## src/rtl/seq_add32_if.sv

```systemverilog
// Operand/result handshake bundle for the multi-cycle adder/subtractor sequencer.
// The slave side is the sequencer; the master side is the operand producer and result consumer.
interface seq_add32_if #(
   parameter int WIDTH = 32
);
   logic             in_valid;
   logic             in_ready;
   logic [WIDTH-1:0] data_operandA;
   logic [WIDTH-1:0] data_operandB;
   logic             sub;
   logic             out_valid;
   logic             out_ready;
   logic [WIDTH-1:0] data_result;
   logic             cout;
   logic             overflow;

   modport master (
      output in_valid, data_operandA, data_operandB, sub, out_ready,
      input  in_ready, out_valid, data_result, cout, overflow
   );

   modport slave (
      input  in_valid, data_operandA, data_operandB, sub, out_ready,
      output in_ready, out_valid, data_result, cout, overflow
   );
endinterface

```

## src/rtl/seq_add32.sv

```systemverilog
// Multi-cycle WIDTH-bit adder/subtractor: one SLICE-bit carry-select slice is reused
// once per cycle, LSB slice first, with the carry chained through a 1-bit register.
module csel_add_slice #(
   parameter int W = 8
) (
   input  logic [W-1:0] a,
   input  logic [W-1:0] b,
   input  logic         cin,
   output logic [W-1:0] sum,
   output logic         cout
);
   localparam int LO = W / 2;
   localparam int HI = W - LO;

   logic [LO:0] lo_sum;
   logic [HI:0] hi_sum0;
   logic [HI:0] hi_sum1;

   // Upper half is precomputed for both carry-ins; the lower half's carry picks one.
   assign lo_sum  = {1'b0, a[LO-1:0]} + {1'b0, b[LO-1:0]} + {{LO{1'b0}}, cin};
   assign hi_sum0 = {1'b0, a[W-1:LO]} + {1'b0, b[W-1:LO]};
   assign hi_sum1 = {1'b0, a[W-1:LO]} + {1'b0, b[W-1:LO]} + {{HI{1'b0}}, 1'b1};

   assign sum[LO-1:0]       = lo_sum[LO-1:0];
   assign {cout, sum[W-1:LO]} = lo_sum[LO] ? hi_sum1 : hi_sum0;
endmodule

module seq_add32 #(
   parameter int WIDTH = 32,
   parameter int SLICE = 8
) (
   input logic        clock,
   input logic        reset,
   seq_add32_if.slave bus
);
   localparam int NSLICE = WIDTH / SLICE;
   localparam int IDX_W  = (NSLICE > 1) ? $clog2(NSLICE) : 1;

   typedef enum logic [1:0] {
      IDLE,
      BUSY,
      DONE
   } state_e;

   state_e             state_q,  state_d;
   logic [WIDTH-1:0]   a_q,      a_d;
   logic [WIDTH-1:0]   b_q,      b_d;
   logic               carry_q,  carry_d;
   logic [IDX_W-1:0]   idx_q,    idx_d;
   logic [WIDTH-1:0]   result_q, result_d;
   logic               cout_q,   cout_d;
   logic               ovf_q,    ovf_d;

   logic [SLICE-1:0]   sl_a;
   logic [SLICE-1:0]   sl_b;
   logic [SLICE-1:0]   sl_sum;
   logic               sl_cout;

   assign sl_a = a_q[idx_q*SLICE +: SLICE];
   assign sl_b = b_q[idx_q*SLICE +: SLICE];

   csel_add_slice #(.W(SLICE)) u_slice (
      .a    (sl_a),
      .b    (sl_b),
      .cin  (carry_q),
      .sum  (sl_sum),
      .cout (sl_cout)
   );

   always_comb begin
      // NOTE: every _d starts from its held value, so no branch can infer a latch.
      state_d  = state_q;
      a_d      = a_q;
      b_d      = b_q;
      carry_d  = carry_q;
      idx_d    = idx_q;
      result_d = result_q;
      cout_d   = cout_q;
      ovf_d    = ovf_q;

      unique case (state_q)
         IDLE: begin
            if (bus.in_valid) begin
               // Subtraction is A + ~B + 1: invert B here and seed the carry with sub.
               a_d     = bus.data_operandA;
               b_d     = bus.data_operandB ^ {WIDTH{bus.sub}};
               carry_d = bus.sub;
               idx_d   = '0;
               state_d = BUSY;
            end
         end
         BUSY: begin
            result_d[idx_q*SLICE +: SLICE] = sl_sum;
            carry_d = sl_cout;
            idx_d   = idx_q + IDX_W'(1);
            if (idx_q == IDX_W'(NSLICE - 1)) begin
               cout_d  = sl_cout;
               ovf_d   = (a_q[WIDTH-1] == b_q[WIDTH-1]) && (sl_sum[SLICE-1] != a_q[WIDTH-1]);
               idx_d   = '0;
               state_d = DONE;
            end
         end
         DONE: begin
            if (bus.out_ready) state_d = IDLE;
         end
         default: state_d = IDLE;
      endcase
   end

   always_ff @(posedge clock) begin
      // NOTE: non-blocking updates so every flop samples pre-edge values.
      if (reset) begin
         state_q  <= IDLE;
         a_q      <= '0;
         b_q      <= '0;
         carry_q  <= 1'b0;
         idx_q    <= '0;
         result_q <= '0;
         cout_q   <= 1'b0;
         ovf_q    <= 1'b0;
      end else begin
         state_q  <= state_d;
         a_q      <= a_d;
         b_q      <= b_d;
         carry_q  <= carry_d;
         idx_q    <= idx_d;
         result_q <= result_d;
         cout_q   <= cout_d;
         ovf_q    <= ovf_d;
      end
   end

   assign bus.in_ready    = (state_q == IDLE);
   assign bus.out_valid   = (state_q == DONE);
   assign bus.data_result = result_q;
   assign bus.cout        = cout_q;
   assign bus.overflow    = ovf_q;
endmodule

```

## src/flat_wrapper.sv

```systemverilog
// flat-port wrapper written by rule: the top's interface ports become plain ports
module seq_add32_flat 
#(
   parameter int WIDTH = 32,
   parameter int SLICE = 8
)
  (clock, reset, bus_in_valid, bus_data_operandA, bus_data_operandB, bus_sub, bus_out_ready, bus_in_ready, bus_out_valid, bus_data_result, bus_cout, bus_overflow);
  seq_add32_if #(.WIDTH(WIDTH)) bus_i ();
  input logic clock;
  input logic reset;
  input wire logic [$bits(bus_i.in_valid)-1:0] bus_in_valid;
  input wire logic [$bits(bus_i.data_operandA)-1:0] bus_data_operandA;
  input wire logic [$bits(bus_i.data_operandB)-1:0] bus_data_operandB;
  input wire logic [$bits(bus_i.sub)-1:0] bus_sub;
  input wire logic [$bits(bus_i.out_ready)-1:0] bus_out_ready;
  output wire logic [$bits(bus_i.in_ready)-1:0] bus_in_ready;
  output wire logic [$bits(bus_i.out_valid)-1:0] bus_out_valid;
  output wire logic [$bits(bus_i.data_result)-1:0] bus_data_result;
  output wire logic [$bits(bus_i.cout)-1:0] bus_cout;
  output wire logic [$bits(bus_i.overflow)-1:0] bus_overflow;
  assign bus_i.in_valid = bus_in_valid;
  assign bus_i.data_operandA = bus_data_operandA;
  assign bus_i.data_operandB = bus_data_operandB;
  assign bus_i.sub = bus_sub;
  assign bus_i.out_ready = bus_out_ready;
  assign bus_in_ready = bus_i.in_ready;
  assign bus_out_valid = bus_i.out_valid;
  assign bus_data_result = bus_i.data_result;
  assign bus_cout = bus_i.cout;
  assign bus_overflow = bus_i.overflow;
  seq_add32 #(.WIDTH(WIDTH), .SLICE(SLICE)) u_core (.clock(clock), .reset(reset), .bus(bus_i));
endmodule
```

## config.mk

```make
export PLATFORM = ihp-sg13g2
export DESIGN_NAME = seq_add32_flat
export DESIGN_NICKNAME = d
export VERILOG_FILES = /design/src/rtl/seq_add32_if.sv /design/src/rtl/seq_add32.sv /design/src/flat_wrapper.sv
export SDC_FILE = /design/constraint.sdc
export NUM_CORES = 1
export LEC_CHECK = 0
export BUFFER_PORTS_ARGS = -buffer_cell sg13g2_buf_2
export CORE_UTILIZATION = 30
export DETAILED_ROUTE_END_ITERATION = 8
export MAX_ROUTING_LAYER = Metal4
export PLACE_DENSITY = 0.49
export SLEW_MARGIN = 20
export SYNTH_ARGS = -nofsm -noshare
export SYNTH_HDL_FRONTEND = slang
export SYNTH_HIERARCHICAL = 1
export SYNTH_SLANG_ARGS = --single-unit
```

## constraint.sdc

```tcl
create_clock -name clock -period 2.6 [get_ports clock]
set_input_delay 0.26 -clock clock [delete_from_list [all_inputs] [get_ports clock]]
set_output_delay 0.26 -clock clock [all_outputs]
set_load 0.02 [all_outputs]
```

Word-level counts from Yosys, hierarchy flattened --
Index checks and enable logic that the tools add are counted.
Word-level totals: flip-flop bits (word level) 103, input bits 69, output and inout bits 36, word-level logic and storage cells 45
Cells by class: $add $sub $neg 6, eq/ne operators 8, shift-type cells 4, multiplexer cells 11, bitwise gates (word level) 1, reductions and logical operators 7
Operators with widths (number):
- $shiftx A32 B6 Y8 | 2
- $neg A5 Y34 | 1
- $shift A8 B34 Y32 const A | 1
- $shiftx A8 B34 Y32 | 1
- $bwmux W32 | 1
- $xor A32 B32 Y32 | 1
- $add A4 B4 Y5 | 2
- $mux W2 | 5
- $pmux W2 S3 | 1
- $reduce_and A2 Y1 | 3
- $add A5 B1 Y5 | 1
- $add A5 B1 Y5 const B | 1
- $mux W5 | 1
- $eq A2 B2 Y1 const B | 2
- $ne A2 B2 Y1 const B | 2
- $pmux W2 S2 | 1
- $reduce_and A3 Y1 | 1
- $add A2 B1 Y2 const B | 1
- $eq A2 B1 Y1 const B | 1
- $logic_not A2 Y1 | 1
- $ne A2 B1 Y1 const B | 1
- $pmux W1 S2 | 1
- $reduce_bool A2 Y1 | 1
- $eq A1 B1 Y1 | 1
- 3 further kinds | 3

Logic depth before layout (Yosys ltp) --
Gate-level depths: netlist of run 1.
depth in word-level cells 6, mapped depth 13, depth with buffers taken out 10

Hierarchy --
Netlist of run 1, hierarchy kept.
Modules (own cells, without submodules):
- seq_add32 | times used 1, cells each 522, area each 9316.9 um^2, seq. area each 5045.8 um^2
- csel_add_slice | times used 1, cells each 73, area each 760.1 um^2, seq. area each 0.0 um^2

Worst setup path after synthesis of run 1 --
OpenSTA, ideal clock, no wires.
path type reg2reg, from register u_core.idx_q[0], to register u_core.ovf_q (netlist: u_core/bus.overflow), setup time 138 ps, data arrival time 1732 ps, required time 2462 ps, slack 729 ps, stages on the path, launching flop included 12, buffers on the path 3, cell sequence dfrbpq_1 -> buf_4 -> buf_4 -> buf_8 -> mux4_1 -> inv_1 -> nand2_1 -> a221oi_1 -> xnor2_1 -> xnor2_1 -> a21oi_1 -> a221oi_1
Between the ends: cells in the longest elaborated chain, start to end 6, elaborated cells on any way between the ends 11, those cells by class 4 x add/sub; 2 x eq/ne; 2 x shift; 1 x mux; 2 x reduce/logical
Ends and longest elaborated chain:
- from (decl) | RTL line seq_add32.sv:49 | logic [IDX_W-1:0] idx_q, idx_d;
- from (signal assigned) | RTL line seq_add32.sv:126 | idx_q <= idx_d;
- $shiftx A32 B6 Y8 * | RTL line seq_add32.sv:60 | assign sl_b = b_q[idx_q*SLICE +: SLICE];
- net u_core.sl_b[5] | RTL line seq_add32.sv:55 | logic [SLICE-1:0] sl_b;
- $add A4 B4 Y5 * | RTL line seq_add32.sv:21, seq_add32.sv:22
- $add A5 B1 Y5 | RTL line seq_add32.sv:22 | assign hi_sum1 = {1'b0, a[W-1:LO]} + {1'b0, b[W-1:LO]} + {{HI{1'b0}}, 1'b1};
- $mux W5 * | RTL line seq_add32.sv:25 | assign {cout, sum[W-1:LO]} = lo_sum[LO] ? hi_sum1 : hi_sum0;
- net u_core.sl_sum[7] | RTL line seq_add32.sv:56 | logic [SLICE-1:0] sl_sum;
- $ne A1 B1 Y1 * | RTL line seq_add32.sv:98 | ovf_d = (a_q[WIDTH-1] == b_q[WIDTH-1]) && (sl_sum[SLICE-1] != a_q[WIDTH-1]);
- $logic_and A1 B1 Y1 * | RTL line seq_add32.sv:98
- to (signal assigned) | RTL line seq_add32.sv:129 | ovf_q <= ovf_d;
- to (decl) | RTL line seq_add32.sv:52 | logic ovf_q, ovf_d;
The timed path passes the listed nets; every way through them passes the cells marked *. A chain may end at the register's enable or synchronous reset.

Worst setup path after layout of run 1 --
Ends and elaborated chain as after synthesis.

==> results of run 1 <==
[cells in the mapped netlist, drive strengths merged (7+ instances only)]
cell type	instances	share of area
nor3	39	0.037
nand2	140	0.10
dfrbpq	103	0.50
inv	7	0.0038
xnor2	13	0.019
a21oi	74	0.067
buf	42	0.053
o21ai	10	0.0090
xor2	35	0.050
a221oi	8	0.012
nor2	78	0.056
mux4	16	0.060
[where the power goes]
part	switching, mW	internal, mW	total, mW
clock network	0.485	0.932	1.42
logic	0.226	0.167	0.393
registers	0.0390	2.25	2.29
total	0.750	3.35	4.10
[layer usage]
layer   routed length, um  global-route usage  part of all wire  vias to the layer above
Metal5                  0                   -                 0                        -
Metal3              10720              0.1117              0.49                       39
Metal1                  -                   -                 -                     2456
Metal4                336                   0             0.015                        0
Metal2              10740              0.1431              0.49                     1962
[kinds of logic (layout without fill, tap and decap cells)]
kind of cell	after synthesis	in the layout	share of synthesized area
AOI/OAI and AO/OA	97	97	0.09308
xor gates and xnor gates	48	48	0.06914
buffers and inverters	49	186	0.05672
DFF	103	103	0.5007
muxes	16	16	0.06050
other	1	103	0.0007202
and+or+nand+nor	281	281	0.2191
[through the flow]
step,util,instance area [um^2]
after floorplan,-,10820
after global placement,0.3498,11610
after detailed placement,0.3498,11610
after CTS,0.3739,12410
after global routing,0.3739,12410
final,0.3739,12410
[worst paths after layout]
check	slack, ps	endpoint	cells past startpoint	start
hold / removal	130	u_core/a_q[19]$_SDFFE_PP0P_	3	bus_data_operandA[19]
setup reg to reg	390	u_core/bus.overflow$_SDFFE_PP0P_	10	u_core/idx_q[0]$_SDFFE_PP0P_
setup / recovery	390	u_core/bus.overflow$_SDFFE_PP0P_	10	u_core/idx_q[0]$_SDFFE_PP0P_
hold reg to reg	290	u_core/bus.data_result[16]$_SDFFE_PP0P_	2	u_core/bus.data_result[16]$_SDFFE_PP0P_
[final cells by class]
type / instances / area [um^2] / area share
multi-input combinational: 442 / 4453 / 0.3589
clock buffer: 17 / 749.3 / 0.06041
timing repair buffer: 153 / 1323 / 0.1066
sequential: 103 / 5046 / 0.4068
clock inverter: 9 / 48.99 / 0.003949
inverter: 7 / 38.10 / 0.003072
tie: 103 / 747.5 / 0.06026
[tightest hold or removal path, cell delays in order]
cell and delay, ps:
buf_2 60, nand2_1 30, a21oi_1 50
[sequential cells by signal (all words and copies together), names as in the netlist]
name and flops:
u_core/bus.cout 1, u_core/carry_q 1, u_core/a_q 32, u_core/bus.data_result 32
u_core/bus.overflow 1, u_core/idx_q 2, u_core/b_q 32, u_core/state_q 2
==> summary.txt, run 1 <==
Die
  • Die Width: 218.3 um
  • Die Ht: 218.3 um
  • Core ar.: 33180 um^2
  • TAP cells: 0
  • Starting Density: 0.3037
  • FP Rows: 48
  • DIE AREA: 47640 um^2
  • Top Ports: 105

Worst hold path
  • Worst hold path class: input port to flip-flop

STA
  • Worst-margin pin slew: 423.5 ps
  • Period utilisation layout: 0.8509
  • Achievable frequency: 0.4520 GHz
  • Slew margin rel.: 0.8311
  • Max-fanout violation count: 1
  • Setup_tns: 0 ps
  • Tmin final: 2212 ps
  • Skew final: 4.430 ps
  • Final WS setup: 387.7 ps
  • Slew Limit Fails: 0
  • RSZ-0062 raised after global routing: false
  • Hold slack: 128.0 ps
  • Final setup viols: 0
  • Final hold vios: 0

Finish
  • Area Growth Syn to Fin: 23.10%
  • Commonest non-fill, non-tap cell in the layout: nand2_1
  • Fin cells: 834
  • # diodes: 0
  • Most frequent cells in the layout: nand2_1, buf_2, dfrbpq_1, tiehi, nor2_1
  • # nets final: 896
  • Filler instances: 2187
  • Share of layout cells above drive strength 1: 0.1571

Setup path
  • Worst Path Arrival: 2370 ps
  • CP endpoint kind: flip-flop
  • WS Path Type: flip-flop to flip-flop
  • WP data required: 2760 ps
  • Crit-path max FO: 8
  • Crit start category: flip-flop
  • CP cell instances: buf_8 -> buf_4 -> mux4_1 -> inv_1 -> nand2_1 -> a221oi_1 -> xnor2_1 -> xnor2_1 -> a21oi_1 -> a221oi_1
  • Delay-heaviest family, CP: buffers and inverters
  • Critical path buffer and inverter count: 3
  • Slowest-stage cell, CP: mux4_1
  • Critical Path Max Stage Delay: 330 ps

Yosys
  • Synthesized instance count: 595
  • Post-synthesis sequential area ratio: 0.5007
  • Top FF cell, synth: dfrbpq_1
  • YS warnings: 5
  • Avg Inst Size Synth: 16.94 um^2
  • Post-synthesis sequential element count: 103
  • Yosys cell types: 33
  • Syn Std Cell Area: 10080 um^2

Place
  • Pre-CTS WS: 395.1 ps
  • Hpwl dp: 17880 um
  • GPL Wtd Cong: 0.6600
  • Placed Cells: 808
  • I/O Buffers: 104

Pwr
  • Tot Pwr: 4.098 mW
  • Leakage: 1341 nW
  • Maximum VDD drop: 0.008558 V
  • Pwr Density: 330.3 nW/um^2

Clock tree
  • Setup bufs post-CTS: 0
  • Clk root buf: buf_8
  • Clock Sinks: 103
  • CTS resizes: 0
  • Clock Latency Late Sink: 300 ps
  • CTS tree: done
  • CTS max path bufs: 2
  • Clock transition at the registers of the reported paths: 30 ps
  • H-tree Lvls: 4
  • TritonCTS Buffers: 17
  • Hold-fix buffers at CTS: 0

Drt
  • Via/cell ratio: 5.344
  • Post-DRT Antenna Nets: 0
  • DR WL/cell: 26.14 um
  • Initial DRT Pass Iterations: 4
  • DRC: 0
  • Total number of vias: 4457
  • DR iter-0 viols: 174
  • Routed Wire Length: 21800 um

Global routing
  • Total track usage: 0.08731
  • Global-route wire length before repair: 33480 um
  • Number of global-route vias before repair: 4879
  • Initial antenna violation count: 0
  • Grt total ovfl: 0
  • Largest net degree at the start of global routing: 17

Run status
  • Failing checks: max-fanout violations
  • Status: finished with violations

Flow run
  • Max-cap viol count: 0
Power figures use the tool's default switching activity.
==> run 2: changes to the inputs <==
- CORE_ASPECT_RATIO: unset -> 0.8
- MAX_ROUTING_LAYER: Metal4 -> unset
==> run 2 against run 1 <==
Effect of this change:
- the run still ends with max-fanout violations unresolved
- combinational power increased by 2%
- cell area increased by 0.29%
- sequential power about the same
- wire length increased by 3.6%
- die area increased by 0.17%
- maximum frequency decreased by 1.2%
- hold slack got worse by 13 ps
- total power about the same
- sequential share of layout area decreased by 0.12 points
- cell count increased by 0.60%
- largest power group unchanged
==> summary.txt, run 2 (same netlist as run 1, synthesis figures left out) <==
STA
  • Final WS setup: 361.0 ps
  • Worst-margin pin slew: 372.8 ps
  • RSZ-0062 raised after global routing: false
  • Final setup viols: 0
  • Period utilisation layout: 0.8611
  • Max-fanout violation count: 1
  • Tmin final: 2239 ps
  • Setup_tns: 0 ps
  • Slew margin rel.: 0.8513
  • Skew final: 7.211 ps
  • Achievable frequency: 0.4466 GHz
  • Final hold vios: 0
  • Slew Limit Fails: 0

Drt
  • Total number of vias: 4512
  • Initial DRT Pass Iterations: 4
  • Post-DRT Antenna Nets: 0
  • DR iter-0 viols: 232
  • Routed wl Metal4: 403 um
  • Routed Wire Length: 22590 um
  • Via/cell ratio: 5.378
  • DRC: 0
  • WL Metal2: 10800 um
  • DR WL/cell: 26.92 um
  • DR WL Metal3: 11390 um

Pwr
  • Tot Pwr: 4.097 mW
  • Leakage: 1300 nW
  • Pwr Density: 329.3 nW/um^2
  • Maximum VDD drop: 0.004958 V

Worst hold path
  • Hold Path Depth: 2
  • Worst hold path class: input port to flip-flop
  • Worst Hold Launch: reset
  • WHS Endpoint: u_core/b_q[17]$_SDFFE_PP0P_

Clock tree
  • H-tree Lvls: 4
  • Clock transition at the registers of the reported paths: 30 ps
  • Clk root buf: buf_8
  • CTS resizes: 0
  • TritonCTS Buffers: 17
  • Hold-fix buffers at CTS: 0
  • Clock Sinks: 103
  • Clock Latency Late Sink: 310 ps
  • CTS tree: done
  • CTS max path bufs: 2
  • Setup bufs post-CTS: 0

Die
  • Starting Density: 0.3104
  • Top Ports: 105
  • DIE AREA: 47730 um^2
  • Die Ht: 198.9 um
  • TAP cells: 0
  • Die Width: 239.9 um
  • FP Rows: 42
  • Core ar.: 32460 um^2

Finish
  • # diodes: 0
  • Most frequent cells in the layout: nand2_1, buf_2, dfrbpq_1, tiehi, nor2_1
  • Area Growth Syn to Fin: 23.46%
  • Finished Cell Area: 12440 um^2
  • Share of layout cells above drive strength 1: 0.1597
  • Commonest non-fill, non-tap cell in the layout: nand2_1
  • # nets final: 901

Place
  • I/O Buffers: 104
  • GPL Wtd Cong: 0.5223
  • Hpwl dp: 18520 um
  • DP Area: 11640 um^2
  • Pre-CTS WS: 362.5 ps

Setup path
  • Reg2reg setup slack: 360 ps
  • Worst reg-to-reg path cell count: 10
  • WP data required: 2760 ps
  • Worst r2r dst: u_core/bus.overflow$_SDFFE_PP0P_
  • Worst r2r src: u_core/idx_q[1]$_SDFFE_PP0P_
  • Worst Path Arrival: 2400 ps
  • CP endpoint kind: flip-flop
  • Crit start category: flip-flop
  • Crit-path max FO: 8
  • WS Path Type: flip-flop to flip-flop

Global routing
  • Initial antenna violation count: 0
  • Total track usage: 0.06504
  • Number of global-route vias before repair: 4955
  • Largest net degree at the start of global routing: 17
  • Grt total ovfl: 0
  • Global-route wire length before repair: 34570 um

Run status
  • Status: finished with violations
  • Failing checks: max-fanout violations

Flow run
  • Max-cap viol count: 0
==> run 2: area by class of cell <==
type / count / area (um^2)
fill: 2095 / 20020
tie: 103 / 747.5
multi-input combinational: 442 / 4453
sequential: 103 / 5046
inverter: 7 / 38.10
clock buffer: 17 / 749.3
clock inverter: 9 / 48.99
timing repair buffer: 158 / 1359
==> run 2: report_power, final <==
group | total, mW | internal, mW | switching (mW)
logic | 0.401 | 0.168 | 0.233
registers | 2.29 | 2.25 | 0.0408
clock network | 1.41 | 0.932 | 0.474
total | 4.10 | 3.35 | 0.748
==> run 2: layer usage <==
layer | up-vias | global-route usage | part of all wire
Metal1 | 2470 | - | -
Metal2 | 1972 | 0.1440 | 0.48
Metal3 | 68 | 0.1176 | 0.50
Metal4 | 2 | 0.001024 | 0.018
Metal5 | - | 0 | 0
==> run 2: stage by stage <==
stage / instances / utilization / hold WS [ps]
after global placement: 813 / 0.3587 / 290.3
final: 839 / 0.3832 / 115.4
after global routing: 839 / 0.3832 / 84.76
after floorplan: 697 / - / 277.2
after CTS: 839 / 0.3832 / 105.7
after detailed placement: 813 / 0.3587 / 293.1
==> run 2: worst max path at each step <==
stage | slack [ps] | end | from
after floorplan | 730 | u_core/bus.overflow$_SDFFE_PP0P_ | u_core/idx_q[0]$_SDFFE_PP0P_
after global placement | 500 | u_core/bus.overflow$_SDFFE_PP0P_ | u_core/idx_q[1]$_SDFFE_PP0P_
after detailed placement | 360 | u_core/bus.overflow$_SDFFE_PP0P_ | u_core/idx_q[1]$_SDFFE_PP0P_
after CTS | 330 | u_core/bus.overflow$_SDFFE_PP0P_ | u_core/idx_q[1]$_SDFFE_PP0P_
after global routing | 130 | u_core/bus.overflow$_SDFFE_PP0P_ | u_core/idx_q[1]$_SDFFE_PP0P_
final | 360 | u_core/bus.overflow$_SDFFE_PP0P_ | u_core/idx_q[1]$_SDFFE_PP0P_
==> run 2: worst max-delay path, stage by stage, from the launching register on <==
cell	delay (ps)
dfrbpq_1	340
buf_8	160
buf_1	150
mux4_1	260
nand2b_1	140
a221oi_1	210
o21ai_1	150
nor2_1	100
xnor2_1	290
a21oi_1	130
a221oi_1	140
==> run 3: changes to the inputs <==
- CORE_UTILIZATION: 30 -> 35
- PLACE_DENSITY: 0.49 -> 0.56
- RECOVER_POWER: unset -> 50
==> run 3 against run 2 <==
Effect of this change:
- the run still ends with max-fanout violations unresolved
- non-clock buffer count down 6
- hold slack better by 17 ps
- worst setup slack better by 200 ps
- cell area down 1.0%
- critical path type unchanged
- largest power group unchanged
==> summary.txt, run 3 (same netlist as run 1, synthesis figures left out) <==
Run status
  • Status: finished with violations
  • Failing checks: max-fanout violations

Finish
  • # diodes: 0
  • Finished Cell Area: 12310 um^2
  • Most frequent cells in the layout: nand2_1, dfrbpq_1, tiehi
  • Area Growth Syn to Fin: 22.18%
  • # nets final: 895
  • Fin cells: 833
  • Commonest non-fill, non-tap cell in the layout: nand2_1
  • Filler instances: 1711
  • Share of layout cells above drive strength 1: 0.1140

Pwr
  • Maximum VDD drop: 0.006901 V
  • Pwr Density: 331.9 nW/um^2
  • Leakage: 1027 nW

STA
  • Final setup viols: 0
  • Tmin final: 2044 ps
  • Final hold vios: 0
  • Setup_tns: 0 ps
  • Slew margin rel.: 0.8374
  • Slew Limit Fails: 0
  • Worst-margin pin slew: 407.8 ps
  • Achievable frequency: 0.4893 GHz
  • RSZ-0062 raised after global routing: false
  • Max-fanout violation count: 1
  • Skew final: 4.269 ps
  • Period utilisation layout: 0.7860

Clock tree
  • Setup bufs post-CTS: 0
  • Clock Sinks: 103
  • CTS resizes: 0
  • H-tree Lvls: 4
  • CTS tree: done
  • Clock Latency Late Sink: 300 ps
  • CTS max path bufs: 2
  • Clk root buf: buf_8
  • Clock transition at the registers of the reported paths: 30 ps
  • TritonCTS Buffers: 17
  • Hold-fix buffers at CTS: 0

Global routing
  • Largest net degree at the start of global routing: 17
  • Global-route wire length before repair: 33650 um
  • Number of global-route vias before repair: 4824
  • Total track usage: 0.07140
  • Grt total ovfl: 0
  • Initial antenna violation count: 0

Drt
  • Routed wl Metal4: 454 um
  • DR WL Metal3: 9894 um
  • Routed Wire Length: 21620 um
  • Initial DRT Pass Iterations: 4
  • WL Metal2: 11270 um
  • Via/cell ratio: 5.409
  • DR WL/cell: 25.95 um
  • DR iter-0 viols: 206
  • DRC: 0
  • Total number of vias: 4506
  • Post-DRT Antenna Nets: 0

Setup path
  • Crit-path max FO: 8
  • WP data required: 2770 ps
  • WS Path Type: flip-flop to flip-flop
  • CP endpoint kind: flip-flop
  • Reg2reg setup slack: 560 ps
  • Crit start category: flip-flop
  • Worst Path Arrival: 2210 ps

Die
  • Top Ports: 105
  • Starting Density: 0.3614
  • TAP cells: 0
  • DIE AREA: 41970 um^2
  • FP Rows: 39
  • Die Ht: 186.8 um
  • Core ar.: 27880 um^2
  • Die Width: 224.7 um

Place
  • Placed Cells: 807
  • GPL Wtd Cong: 0.5232
  • Hpwl dp: 17840 um
  • I/O Buffers: 104
  • DP Area: 11580 um^2

Flow run
  • Max-cap viol count: 0

Worst hold path
  • Worst hold path class: input port to flip-flop
## run 3: path summary, 6_finish.rpt
| check | cells past startpoint | from | end |
|---|---|---|---|
| max reg2reg | 10 | u_core/idx_q[0]$_SDFFE_PP0P_ | u_core/bus.data_result[29]$_SDFFE_PP0P_ |
| min | 3 | bus_data_operandA[11] | u_core/a_q[11]$_SDFFE_PP0P_ |
| min reg2reg | 2 | u_core/bus.data_result[18]$_SDFFE_PP0P_ | u_core/bus.data_result[18]$_SDFFE_PP0P_ |
| max | 10 | u_core/idx_q[0]$_SDFFE_PP0P_ | u_core/bus.data_result[29]$_SDFFE_PP0P_ |
## run 3: cell type report
class / count / area (um^2) / share of cell area
tie: 103 / 747.5 / 0.06071
clock inverter: 9 / 48.99 / 0.003979
timing repair buffer: 152 / 1230 / 0.09991
clock buffer: 17 / 749.3 / 0.06086
inverter: 7 / 38.10 / 0.003095
multi-input combinational: 442 / 4453 / 0.3616
sequential: 103 / 5046 / 0.4098
## run 3: where the power goes
group / internal (mW) / switching, mW / total (mW)
combinational: 0.163 / 0.230 / 0.393
clock: 0.931 / 0.476 / 1.41
sequential: 2.25 / 0.0376 / 2.29
total: 3.34 / 0.743 / 4.09
## run 3: worst max-delay path, stage by stage (launching register included)
cell and delay (ps):
dfrbpq_1 210, buf_2 220, mux4_1 280, or2_2 140, nand3_1 130, a221oi_1 320
a21o_1 190, o21ai_1 60, xnor2_1 200, nand2_1 90, a21oi_1 80
## run 3: metal layers
layer   GRT usage  share of wire
Metal2     0.1723           0.52
Metal3     0.1174           0.46
Metal4   0.003036          0.021
Metal5          0              0
## run 3: through the flow
stage          hold WS, ps  power (mW)    util  setup slack, ps
6_report             132.0       4.086  0.4416            556.3
5_1_grt              98.82       4.229  0.4416            371.2
4_1_cts              110.3       4.117  0.4440            553.6
3_5_place_dp         292.1       2.703  0.4154            567.5
3_3_place_gp         288.1       2.693  0.4154            625.6
2_1_floorplan        277.2       2.580       -            729.5
